--- config.mk ---
export PLATFORM = ihp-sg13g2
export DESIGN_NAME = ifetch_queue
export DESIGN_NICKNAME = d
export VERILOG_FILES = /design/src/rtl/ifetch_queue.sv
export SDC_FILE = /design/constraint.sdc
export NUM_CORES = 1
export LEC_CHECK = 0
export BUFFER_PORTS_ARGS = -buffer_cell sg13g2_buf_2
export CELL_PAD_IN_SITES_DETAIL_PLACEMENT = 1
export CELL_PAD_IN_SITES_GLOBAL_PLACEMENT = 1
export CORE_UTILIZATION = 31
export CTS_CLUSTER_SIZE = 6
export DETAILED_ROUTE_END_ITERATION = 10
export PLACE_DENSITY_LB_ADDON = 0.1
export SYNTH_ARGS = -nofsm -noshare
export SYNTH_HDL_FRONTEND = slang
export SYNTH_SLANG_ARGS = --single-unit
--- constraint.sdc ---
create_clock -name clk_i -period 2.09 [get_ports clk_i]
set_clock_uncertainty 0.05 [all_clocks]
set_input_delay 0.627 -clock clk_i [delete_from_list [all_inputs] [get_ports clk_i]]
set_output_delay 0.627 -clock clk_i [all_outputs]
set_load 0.02 [all_outputs]
--- src/rtl/ifetch_queue.sv ---
// Instruction prefetch queue: one outstanding read at a time feeding a DEPTH-entry FIFO.
// Define IFETCH_PERF_EN to add the flush_cnt_o counter output.
module ifetch_queue #(
  parameter int          DEPTH    = 4,
  parameter logic [31:0] RESET_PC = 32'h0000_0000
) (
  input  logic        clk_i,
  input  logic        rst_ni,
  input  logic        redirect_valid_i,
  input  logic [31:0] redirect_pc_i,
  input  logic        ins_ready_i,
  output logic        ins_valid_o,
  output logic [31:0] ins_data_o,
  output logic [31:0] ins_pc_o,
  output logic        mem_req_o,
  output logic [31:0] mem_addr_o,
  input  logic        mem_ack_i,
  input  logic [31:0] mem_rdata_i
`ifdef IFETCH_PERF_EN
  ,
  output logic [31:0] flush_cnt_o
`endif
);

  localparam int PW = $clog2(DEPTH);
  localparam int CW = PW + 1;
  localparam logic [CW-1:0] DEPTH_C = CW'(DEPTH);

  typedef enum logic [1:0] {IDLE, REQ, DRAIN} state_e;

  state_e                  state_q, state_d;
  logic [CW-1:0]           cnt_q, cnt_after_pop, cnt_after;
  logic [PW-1:0]           wr_ptr_q, rd_ptr_q;
  logic [31:0]             fetch_pc_q, fetch_pc_d;
  logic [31:0]             mem_addr_q, mem_addr_d;
  logic                    mem_req_q;
  logic [DEPTH-1:0][31:0]  data_q, pc_q;
  logic                    pop, push;

  assign ins_valid_o = (cnt_q != '0);
  assign ins_data_o  = ins_valid_o ? data_q[rd_ptr_q] : '0;
  assign ins_pc_o    = ins_valid_o ? pc_q[rd_ptr_q]   : '0;
  assign mem_req_o   = mem_req_q;
  assign mem_addr_o  = mem_addr_q;

  assign pop           = ins_valid_o & ins_ready_i;
  assign cnt_after_pop = cnt_q - CW'(pop);
  assign push          = (state_q == REQ) & mem_ack_i & ~redirect_valid_i &
                         (cnt_after_pop < DEPTH_C);
  assign cnt_after     = cnt_after_pop + CW'(push);

  always_comb begin
    state_d    = state_q;
    fetch_pc_d = fetch_pc_q;
    mem_addr_d = mem_addr_q;
    case (state_q)
      IDLE: begin
        if (!redirect_valid_i && (cnt_after_pop < DEPTH_C)) begin
          state_d    = REQ;
          mem_addr_d = fetch_pc_q;
        end
      end
      REQ: begin
        if (redirect_valid_i) begin
          state_d = mem_ack_i ? IDLE : DRAIN;
        end else if (mem_ack_i) begin
          fetch_pc_d = mem_addr_q + 32'd4;
          if (cnt_after < DEPTH_C) begin
            mem_addr_d = mem_addr_q + 32'd4;
          end else begin
            state_d = IDLE;
          end
        end
      end
      DRAIN: begin
        // The stale read must retire before a new address may be issued.
        if (mem_ack_i) state_d = IDLE;
      end
      default: state_d = IDLE;
    endcase
    if (redirect_valid_i) fetch_pc_d = {redirect_pc_i[31:2], 2'b00};
  end

  always_ff @(posedge clk_i or negedge rst_ni) begin
    if (!rst_ni) begin
      state_q    <= IDLE;
      fetch_pc_q <= RESET_PC;
      mem_addr_q <= '0;
      mem_req_q  <= 1'b0;
    end else begin
      state_q    <= state_d;
      fetch_pc_q <= fetch_pc_d;
      mem_addr_q <= mem_addr_d;
      mem_req_q  <= (state_d != IDLE);
    end
  end

  always_ff @(posedge clk_i or negedge rst_ni) begin
    if (!rst_ni) begin
      cnt_q    <= '0;
      wr_ptr_q <= '0;
      rd_ptr_q <= '0;
      data_q   <= '0;
      pc_q     <= '0;
    end else if (redirect_valid_i) begin
      cnt_q    <= '0;
      wr_ptr_q <= '0;
      rd_ptr_q <= '0;
    end else begin
      cnt_q <= cnt_after;
      if (push) begin
        data_q[wr_ptr_q] <= mem_rdata_i;
        pc_q[wr_ptr_q]   <= mem_addr_q;
        wr_ptr_q         <= wr_ptr_q + 1'b1;
      end
      if (pop) rd_ptr_q <= rd_ptr_q + 1'b1;
    end
  end

`ifdef IFETCH_PERF_EN
  // A redirect in REQ always kills the pending read; in DRAIN it was already dead.
  logic [31:0] flush_cnt_q;
  logic        discard;
  assign discard     = redirect_valid_i & ((cnt_after_pop != '0) | (state_q == REQ));
  assign flush_cnt_o = flush_cnt_q;

  always_ff @(posedge clk_i or negedge rst_ni) begin
    if (!rst_ni)      flush_cnt_q <= '0;
    else if (discard) flush_cnt_q <= flush_cnt_q + 32'd1;
  end
`endif

endmodule

==> results of run 1 <==
worst max-delay path by stage:
| stage | end | slack [ns] |
|---|---|---|
| after floorplan | pc_q[12] | 0.20 |
| after detailed placement | pc_q[3] | -0.03 |
| after global routing | ins_pc_o[15] | -0.03 |
| final | ins_data_o[1] | 0.12 |
| after CTS | ins_data_o[21] | -0.007 |
| after global placement | pc_q[5] | -0.02 |
metal layers:
layer / share of wire / wire (µm)
Metal3: 0.48 / 30300
Metal5: 0 / 0
Metal4: 0.00050 / 32
Metal2: 0.52 / 33400
per-stage QoR:
step / std cells / area (µm²)
2_1_floorplan: 1239 / 28700
3_5_place_dp: 1530 / 31300
3_3_place_gp: 1530 / 31300
4_1_cts: 1595 / 34300
6_report: 1596 / 34400
5_1_grt: 1596 / 34400
logic make-up (layout without fill, tap and decap cells):
family	Yosys count	after routing	share of synthesized area
AND/OR/NAND/NOR	251	251	0.0779
multiplexers	282	282	0.223
buffers and inverters	140	497	0.0488
flip-flops	330	330	0.564
XOR/XNOR	33	33	0.0167
AO/OA/AOI/OAI	203	203	0.0696
cells in the mapped netlist:
library cell / number / area [µm²]
dfrbpq_1: 330 / 16200
mux2_1: 218 / 3960
o21ai_1: 110 / 998
nand2_1: 79 / 573
and2_1: 73 / 662
buf_1: 67 / 486
mux4_1: 64 / 2440
a22oi_1: 47 / 510
a21oi_1: 28 / 254
xnor2_1: 22 / 319
buf_2: 21 / 191
inv_1: 21 / 114
nand3_1: 19 / 172
buf_4: 16 / 232
nor2b_1: 16 / 145
a21o_1: 15 / 191
buf_8: 14 / 330
nor2_1: 14 / 102
nand4_1: 12 / 131
nand2b_1: 11 / 99.8
xor2_1: 11 / 160
nor3_1: 4 / 36.3
nor3_2: 4 / 65.3
or2_1: 4 / 36.3
and3_1: 3 / 38.1
nor2b_2: 3 / 38.1
a221oi_1: 2 / 29.0
nand3b_1: 2 / 25.4
nor4_1: 2 / 21.8
nor4_2: 2 / 43.5
a21oi_2: 1 / 14.5
and4_1: 1 / 14.5
buf_16: 1 / 45.4
nand2b_2: 1 / 14.5
or3_1: 1 / 12.7
cell type report:
| type | instances | share of cell area |
|---|---|---|
| clock buffer | 65 | 0.0858 |
| inverter | 21 | 0.00332 |
| multi-input combinational | 769 | 0.323 |
| sequential | 330 | 0.470 |
| timing repair buffer | 411 | 0.118 |
tightest hold or removal path, cell delays in order, from the launching register on:
cell and delay [ns]:
dfrbpq_1 0.17, nand2_1 0.04, o21ai_1 0.04
flip-flops by register name, indices dropped and copies added, names as in the netlist:
signal and flops:
pc_q 128, rd_ptr_q 2, fetch_pc_q 32, cnt_q 3, mem_addr_o 32, mem_req_o 1, state_q 2, data_q 128
wr_ptr_q 2
report_power, final:
part	switching [W]	internal (W)
combinational	0.00189	0.00192
sequential	0.000695	0.0109
clock	0.00211	0.00451
timing repair:
item                                    4_1_cts  5_1_grt
pin swaps                                     0        0
setup buffers                                 0        1
endpoints found under the hold margin         0        0
endpoints found under the setup margin       27       45
resized for setup                             8        7
==> impl_results.md, run 1 <==
- Hold Path Sink: pc_q[105]
- Die height: between 300 and 400 µm
- Hold Fails Final Rpt: 0
- Final hold slack: 0.234 ns
- Post-Syn Instances: between 1000 and 1500
- Worst path required time: about 1.4 ns
- R2R Setup Slk: 0.28 ns
- Metal2 usage: 0.168
- Part of the Yosys area used for sequential elements: 0.564
- Final setup violation count: 0
- Synthesized flop and latch total: 330
- CTS tree: done
- Max clock buf depth: 3
- HPWL Detailed: between 40000 and 50000 µm
- Share of layout cells above drive strength 1: 0.209
- Clock slew at reported path FFs: 0.02 ns
- Buf/Inv on CP: 3
- Highest cell delay on the worst timing path: 0.29 ns
- Post-synth cell types: 35
- Worst Tran Pin Value: 0.431 ns
- Period utilisation layout: 0.944
- Number of well taps: 0
- Largest net degree at the start of global routing: 9
- Hold Crit Class: flop to flop
- PwrDens: 641 mW/mm²
- All-Layer GR Usage: 0.0719
- Start point of the critical path: rd_ptr_q[0]
- Global routing usage on Metal3: 0.124
- CTS buffer count: 64
- Max cap viols: 0
- Vias per Instance: 6.62
- Area Growth Syn to Fin: 19.9%
- Port bufs: 164
- Crit-path most repeated cell: buf_4
- DR WL/cell: 39.9 µm
- Unrepaired setup endpoints after global routing: yes
- Num rows: 80
- Tmin final: 1.97 ns
- Routability cong.: 0.497
- Final core utilization: 0.374
- Setup crit end kind: output port
- CTS Sinks: 330
- Setup Crit Path Kind: flop to output port
- Initial antenna violation count: 0
- Max-fanout violation count: 0
- Clock root cell: buf_16
- Most frequent cells in the layout: dfrbpq_1 (329), mux2_1 (218), buf_2 (198)
- Critical Path Stages: 5
- First-pass GRT wire length: between 90000 and 100000 µm
- Later-pin clock latency in the skew report: between 0.2 and 0.3 ns
- Syn_nets: 1308
- Most common cell after layout, fill and taps aside: dfrbpq_1
- CP top delay family: buffers and inverters
- Power after layout: 0.0220 W
- Hold wc startpoint: pc_q[105]
- Detail Route Antenna Nets: 0
- RR Endpoint: mem_addr_o[28]
- Die width: 339 µm
- R2r startpoint: mem_addr_o[9]
- Routed vias: 10600
- TNS Setup: 0 ns
- GRT overflow: 0
- Slowest CP cell: mux4_1
- Synth Cell Area: 0.0287 mm²
- DRC viols: 0
- Placeable Area: approximately 0.092 mm²
- Maximum clock frequency: 0.507 GHz
- Vias in the first global route: 12300
- Drt total wl: 63700 µm
- Leakage: 3750 nW
- Startpoint types: flop
- Router iterations before antenna repair: 4
- ANT cells: 0
- CTS Hold Bufs: 0
- Pre-CTS setup slack: -0.0350 ns
- VDD IR max: ~5700 µV
- Reg2Reg Depth: 7
- Starting Density: 0.312
- Sequential Area: around 0.016 mm²
- Max FO, Critical Path: 5
- Synth Warn #: 1
- Area of the multi-input gates: 0.0111 mm²
- H-tree level count: 3
- I/O Pins: 167
- WP data arrival: roughly 1.3 ns
- Slew HR: 0.828
- Area of the die: 0.115 mm²
- Busiest layer in global routing: Metal2
- Syn Area/Cell: 23.1 µm²
- Final Worst Setup Slack: 0.117 ns
- Fillcell total: between 5000 and 6000
- Final max-slew violation count: 0
- Status: finished clean
- Initial DRC Count: 301
- Global Route Metal4 Usage: 0
- Hold Crit Depth: 2
- Crit-path cells: buf_4, buf_4, mux4_1, and2_1, buf_2
- Fin nets: between 1500 and 2000
Note: power is estimated with default switching activity, not from simulation.
==> run 2, diff against run 1 <==
Settings changed: RECOVER_POWER set to 100, SLEW_MARGIN set to 5.
==> impl_results.md, run 2 (same netlist as run 1, synthesis figures left out) <==
- Vias in the first global route: 12300 (unchanged)
- Max-fanout violation count: 0 (unchanged)
- H-tree level count: 3 (unchanged)
- WP data arrival: 2.12 ns (+0.82 ns)
- Hold Fails Final Rpt: 0 (unchanged)
- Tmin final: 2.02 ns (+0.0444 ns)
- Fillcell total: 5996 (+1.4%)
- Routed vias: 10600 (+0.15%)
- CTS Sinks: 330 (unchanged)
- Reg2Reg Depth: 7 (unchanged)
- Period utilisation layout: 0.965 (+0.0212)
- Unrepaired setup endpoints after global routing: yes
- Setup Crit Path Kind: input port to flop
- Number of well taps: 0 (unchanged)
- First-pass GRT wire length: 95800 µm (unchanged)
- Die height: 339 µm (unchanged)
- VDD IR max: 7190 µV (+27%)
- DR WL/cell: 39.9 µm (about the same)
- Area Growth Syn to Fin: 17.9%
- Starting Density: 0.312 (unchanged)
- Slew HR: 0.801 (-0.0268)
- Most common cell after layout, fill and taps aside: dfrbpq_1
- Metal3 wire length: 30400 µm (+0.39%)
- Num rows: 80 (unchanged)
- Largest net degree at the start of global routing: 9 (unchanged)
- Router iterations before antenna repair: 4 (unchanged)
- Worst Tran Pin Value: 0.498 ns (+0.0673 ns)
- Area of the die: 0.115 mm² (unchanged)
- Share of layout cells above drive strength 1: 0.145 (-0.0639)
- Initial antenna violation count: 0 (unchanged)
- ANT cells: 0 (unchanged)
- Max FO, Critical Path: 8 (+3)
- Max cap viols: 0 (unchanged)
- Hold wc startpoint: pc_q[102]
- Placeable Area: 0.0919 mm² (unchanged)
- Hold Path Sink: pc_q[102]
- CTS Hold Bufs: 0 (unchanged)
- All-Layer GR Usage: 0.0719 (unchanged)
- Setup crit end kind: flop
- Worst path required time: 2.19 ns (+0.78 ns)
- Top flop regs: data_q x128, pc_q x128
- Final setup violation count: 0 (unchanged)
- Startpoint types: input port
- Leakage: 3760 nW (+0.36%)
- DRC viols: 0 (unchanged)
- Clock slew at reported path FFs: 0.02 ns (about the same)
- HPWL Detailed: 48200 µm (unchanged)
- CTS tree: done
- Initial DRC Count: 335 (+11%)
- Final hold slack: 0.233 ns (-0.000547 ns)
- Hold Crit Depth: 2 (unchanged)
- RR Endpoint: mem_addr_o[20]
- Drt total wl: 63700 µm (about the same)
- Clock root cell: buf_16
- DRT Metal2 WL: 33200 µm (-0.46%)
- Fin nets: 1666 (unchanged)
- Final core utilization: 0.368 (-0.00632)
- Routability cong.: 0.497 (unchanged)
- Detail Route Antenna Nets: 0 (unchanged)
- PwrDens: 649 mW/mm² (+1.2%)
- Max clock buf depth: 3 (unchanged)
- Later-pin clock latency in the skew report: 0.29 ns (about the same)
- I/O Pins: 167 (unchanged)
- Status: finished clean
- Hold Crit Class: flop to flop
- R2r startpoint: mem_addr_o[2]
- Power after layout: 0.0219 W (-0.54%)
- Vias per Instance: 6.63 (+0.15%)
- Most frequent cells in the layout: dfrbpq_1 (329), buf_1 (248), mux2_1 (218)
- Port bufs: 164 (unchanged)
- GRT overflow: 0 (unchanged)
- CTS buffer count: 64 (unchanged)
- Final max-slew violation count: 0 (unchanged)
- Die width: 339 µm (unchanged)
- Metal4 WL: 48 µm (+50%)
- TNS Setup: 0 ns (unchanged)
- R2R Setup Slk: 0.25 ns (-0.03 ns)
- Maximum clock frequency: 0.496 GHz (-2.2%)
-- run 2: cell count changes in the layout (fill, tap and decap cells not counted), moves of 13 or more --
| cell | change |
|---|---|
| buf_2 | -61 |
| buf_8 | -13 |
| buf_1 | +92 |
| buf_4 | -16 |
-- run 2: final cells by class --
cell class	count	area (µm²)	area share
sequential	330	16200	0.478
multi-input combinational	769	11000	0.327
timing repair buffer	411	3530	0.104
clock buffer	65	2950	0.0872
inverter	21	114	0.00338
-- run 2: report_power, final --
group,switching (W),internal (W)
clock network,0.00210,0.00451
registers,0.000691,0.0109
logic,0.00187,0.00182
total,0.00466,0.0173
-- run 2: worst max-delay path by stage --
stage,start,endpoint,depth (start not counted)
6_report,ins_ready_i,mem_addr_o[17],10
5_1_grt,rd_ptr_q[0],ins_pc_o[15],5
4_1_cts,rd_ptr_q[0],ins_data_o[21],5
3_5_place_dp,ins_ready_i,pc_q[3],9
3_3_place_gp,ins_ready_i,pc_q[5],9
2_1_floorplan,mem_ack_i,pc_q[12],10
-- run 2: what timing repair did --
action,CTS,global route
setup buffers,0,1
gates cloned,0,0
setup endpoints to repair,27,45
resized for setup,8,7
-- run 2: stage by stage --
stage	cell area [µm²]	setup slack, ns	cells
5_1_grt	33800	-0.0326	1596
3_3_place_gp	31300	-0.0181	1530
2_1_floorplan	28700	0.199	1239
3_5_place_dp	31300	-0.0350	1530
4_1_cts	34300	-0.00731	1595
6_report	33800	0.0722	1596
-- run 2: critical path, stage by stage --
cell      delay [ns]
buf_1           0.11
nand2b_1        0.13
o21ai_1         0.13
buf_1           0.12
nand3_1         0.16
a21oi_1         0.20
buf_1           0.22
buf_1           0.23
a21oi_1         0.11
a21oi_1         0.08
-- run 2: per-layer routing --
layer / share of wire / vias to the layer above / GRT usage
Metal5: 0 / - / 0
Metal4: 0.00075 / 0 / 0
Metal3: 0.48 / 10 / 0.124
Metal2: 0.52 / 5066 / 0.168
Metal1: - / 5505 / -
==> run 3, diff against run 2 <==
Settings changed: PLACE_DENSITY set to 0.55, PLACE_DENSITY_LB_ADDON 0.1 to unset.
==> impl_results.md, run 3 (same netlist as run 1, synthesis figures left out) <==
- Unrepaired setup endpoints after global routing: yes
- Hold Path Sink: pc_q[38]
- Later-pin clock latency in the skew report: 0.28 ns (about the same)
- Die height: 339 µm (unchanged)
- Clock root cell: buf_16
- Maximum clock frequency: 0.500 GHz (+0.81%)
- Setup crit end kind: output port
- TNS Setup: 0 ns (unchanged)
- Startpoint types: flop
- HPWL Detailed: 47800 µm (-0.92%)
- Port bufs: 164 (unchanged)
- Final max-slew violation count: 0 (unchanged)
- CTS Sinks: 330 (unchanged)
- Starting Density: 0.312 (unchanged)
- Area of the die: 0.115 mm² (unchanged)
- Max cap viols: 0 (unchanged)
- First-pass GRT wire length: 94200 µm (-1.7%)
- R2R Setup Slk: 0.21 ns (-0.04 ns)
- H-tree level count: 3 (unchanged)
- DRT Metal2 WL: 32500 µm (-2.3%)
- Initial antenna violation count: 0 (unchanged)
- Metal4 WL: 275 µm (+470%)
- CTS buffer count: 64 (unchanged)
- Status: finished clean
- Highest cell delay on the worst timing path: 0.29 ns (+0.06 ns)
- Crit-path most repeated cell: buf_2
- Fillcell total: 6007 (+0.18%)
- Die width: 339 µm (unchanged)
- CTS Hold Bufs: 0 (unchanged)
- Largest net degree at the start of global routing: 9 (unchanged)
- Number of well taps: 0 (unchanged)
- Final setup violation count: 0 (unchanged)
- Router iterations before antenna repair: 4 (unchanged)
- DRC viols: 0 (unchanged)
- GRT overflow: 0 (unchanged)
- Top flop regs: data_q x128, pc_q x128
- Final hold slack: 0.231 ns (-0.00187 ns)
- RR Endpoint: mem_addr_o[2]
- PwrDens: 650 mW/mm² (+0.13%)
- Placeable Area: 0.0919 mm² (unchanged)
- Vias per Instance: 6.65 (+0.36%)
- Power after layout: 0.0220 W (+0.19%)
- Detail Route Antenna Nets: 0 (unchanged)
- ANT cells: 0 (unchanged)
- Slowest CP cell: mux4_1
- CTS tree: done
- Hold Crit Depth: 2 (unchanged)
- Routed vias: 10600 (+0.047%)
- Tmin final: 2.00 ns (-0.0161 ns)
- R2r startpoint: state_q[0]
- Crit-path cells: buf_8, buf_2, mux4_1, and2_1, buf_2
- Clock slew at reported path FFs: 0.02 ns (about the same)
- Leakage: 3760 nW (-0.17%)
- Metal3 wire length: 30000 µm (-1.1%)
- Hold Fails Final Rpt: 0 (unchanged)
- Hold Crit Class: flop to flop
- Fin nets: 1661 (-0.30%)
- Setup Crit Path Kind: flop to output port
- Period utilisation layout: 0.958 (-0.00773)
- Hold wc startpoint: pc_q[38]
- Share of layout cells above drive strength 1: 0.155 (+0.0105)
- Max clock buf depth: 3 (unchanged)
- Num rows: 80 (unchanged)
- Reg2Reg Depth: 9 (+2)
- Most common cell after layout, fill and taps aside: dfrbpq_1
- Max-fanout violation count: 0 (unchanged)
- All-Layer GR Usage: 0.0706 (-0.00136)
- Worst Tran Pin Value: 0.368 ns (-0.130 ns)
- VDD IR max: 5680 µV (-21%)
- WP data arrival: 1.32 ns (-0.80 ns)
- I/O Pins: 167 (unchanged)
- Initial DRC Count: 419 (+25%)
- Routability cong.: 0.504 (+1.5%)
- Slew HR: 0.853 (+0.0519)
- Drt total wl: 62800 µm (-1.4%)
- Worst path required time: 1.41 ns (-0.78 ns)
- Max FO, Critical Path: 8 (unchanged)
- DR WL/cell: 39.5 µm (-1.1%)
- Area Growth Syn to Fin: 18.0% (about the same)
- Vias in the first global route: 12200 (-0.84%)
- Most frequent cells in the layout: dfrbpq_1 (330), buf_1 (229), mux2_1 (218)
## run 3: changes by cell type in the layout (fill, tap and decap cells not counted), sizes merged
cell / previous run / this run
buf: 476 / 471
## run 3: cell type report
cell class                      instances  area (µm²)  share of cell area
Sequential cell                       330       16200               0.478
Timing Repair Buffer                  406        3530               0.104
Multi-Input combinational cell        769       11100               0.327
Inverter                               21         114             0.00338
Clock buffer                           65        2950              0.0872
## run 3: routing by layer
layer   part of all wire  vias to the layer above  global-route usage
Metal1                 -                     5482                   -
Metal2              0.52                     5053               0.162
Metal3              0.48                       51               0.123
Metal4            0.0044                        0                   0
Metal5                 0                        -                   0
## run 3: power by group
part | total, W | switching, W | internal [W]
registers | 0.0116 | 0.000703 | 0.0109
clock network | 0.00664 | 0.00212 | 0.00451
logic | 0.00371 | 0.00188 | 0.00182
## run 3: worst max-delay path, delay by kind of cell, from the launching register on
family	cells	cell delay, ns
buffers and inverters	3	0.42
flip-flops	1	0.23
multiplexers	1	0.29
AND/OR/NAND/NOR	1	0.09
## run 3: how the worst max path moves through the flow
stage / cells past startpoint / startpoint / to / slack [ns]
floorplan: 10 / mem_ack_i / pc_q[12] / 0.20
global placement: 9 / ins_ready_i / data_q[28] / -0.05
detailed placement: 9 / ins_ready_i / data_q[22] / -0.06
CTS: 5 / rd_ptr_q[0] / ins_pc_o[3] / -0.009
global route: 5 / rd_ptr_q[0] / ins_data_o[15] / -0.02
finish: 5 / rd_ptr_q[0] / ins_pc_o[22] / 0.09
## run 3: repair_timing
| item | in CTS | in global routing |
|---|---|---|
| pin swaps | 0 | 1 |
| endpoints found under the setup margin | 31 | 45 |
| setup buffers | 0 | 1 |
| gates resized for setup | 8 | 17 |
## run 3: per-stage QoR
stage | cell area (µm²) | setup WS [ns] | util | cells
2_1_floorplan | 28700 | 0.199 | - | 1239
3_3_place_gp | 31200 | -0.0457 | 0.339 | 1525
3_5_place_dp | 31200 | -0.0615 | 0.339 | 1525
4_1_cts | 34200 | -0.00866 | 0.372 | 1590
5_1_grt | 33800 | -0.0192 | 0.368 | 1591
6_report | 33800 | 0.0883 | 0.368 | 1591
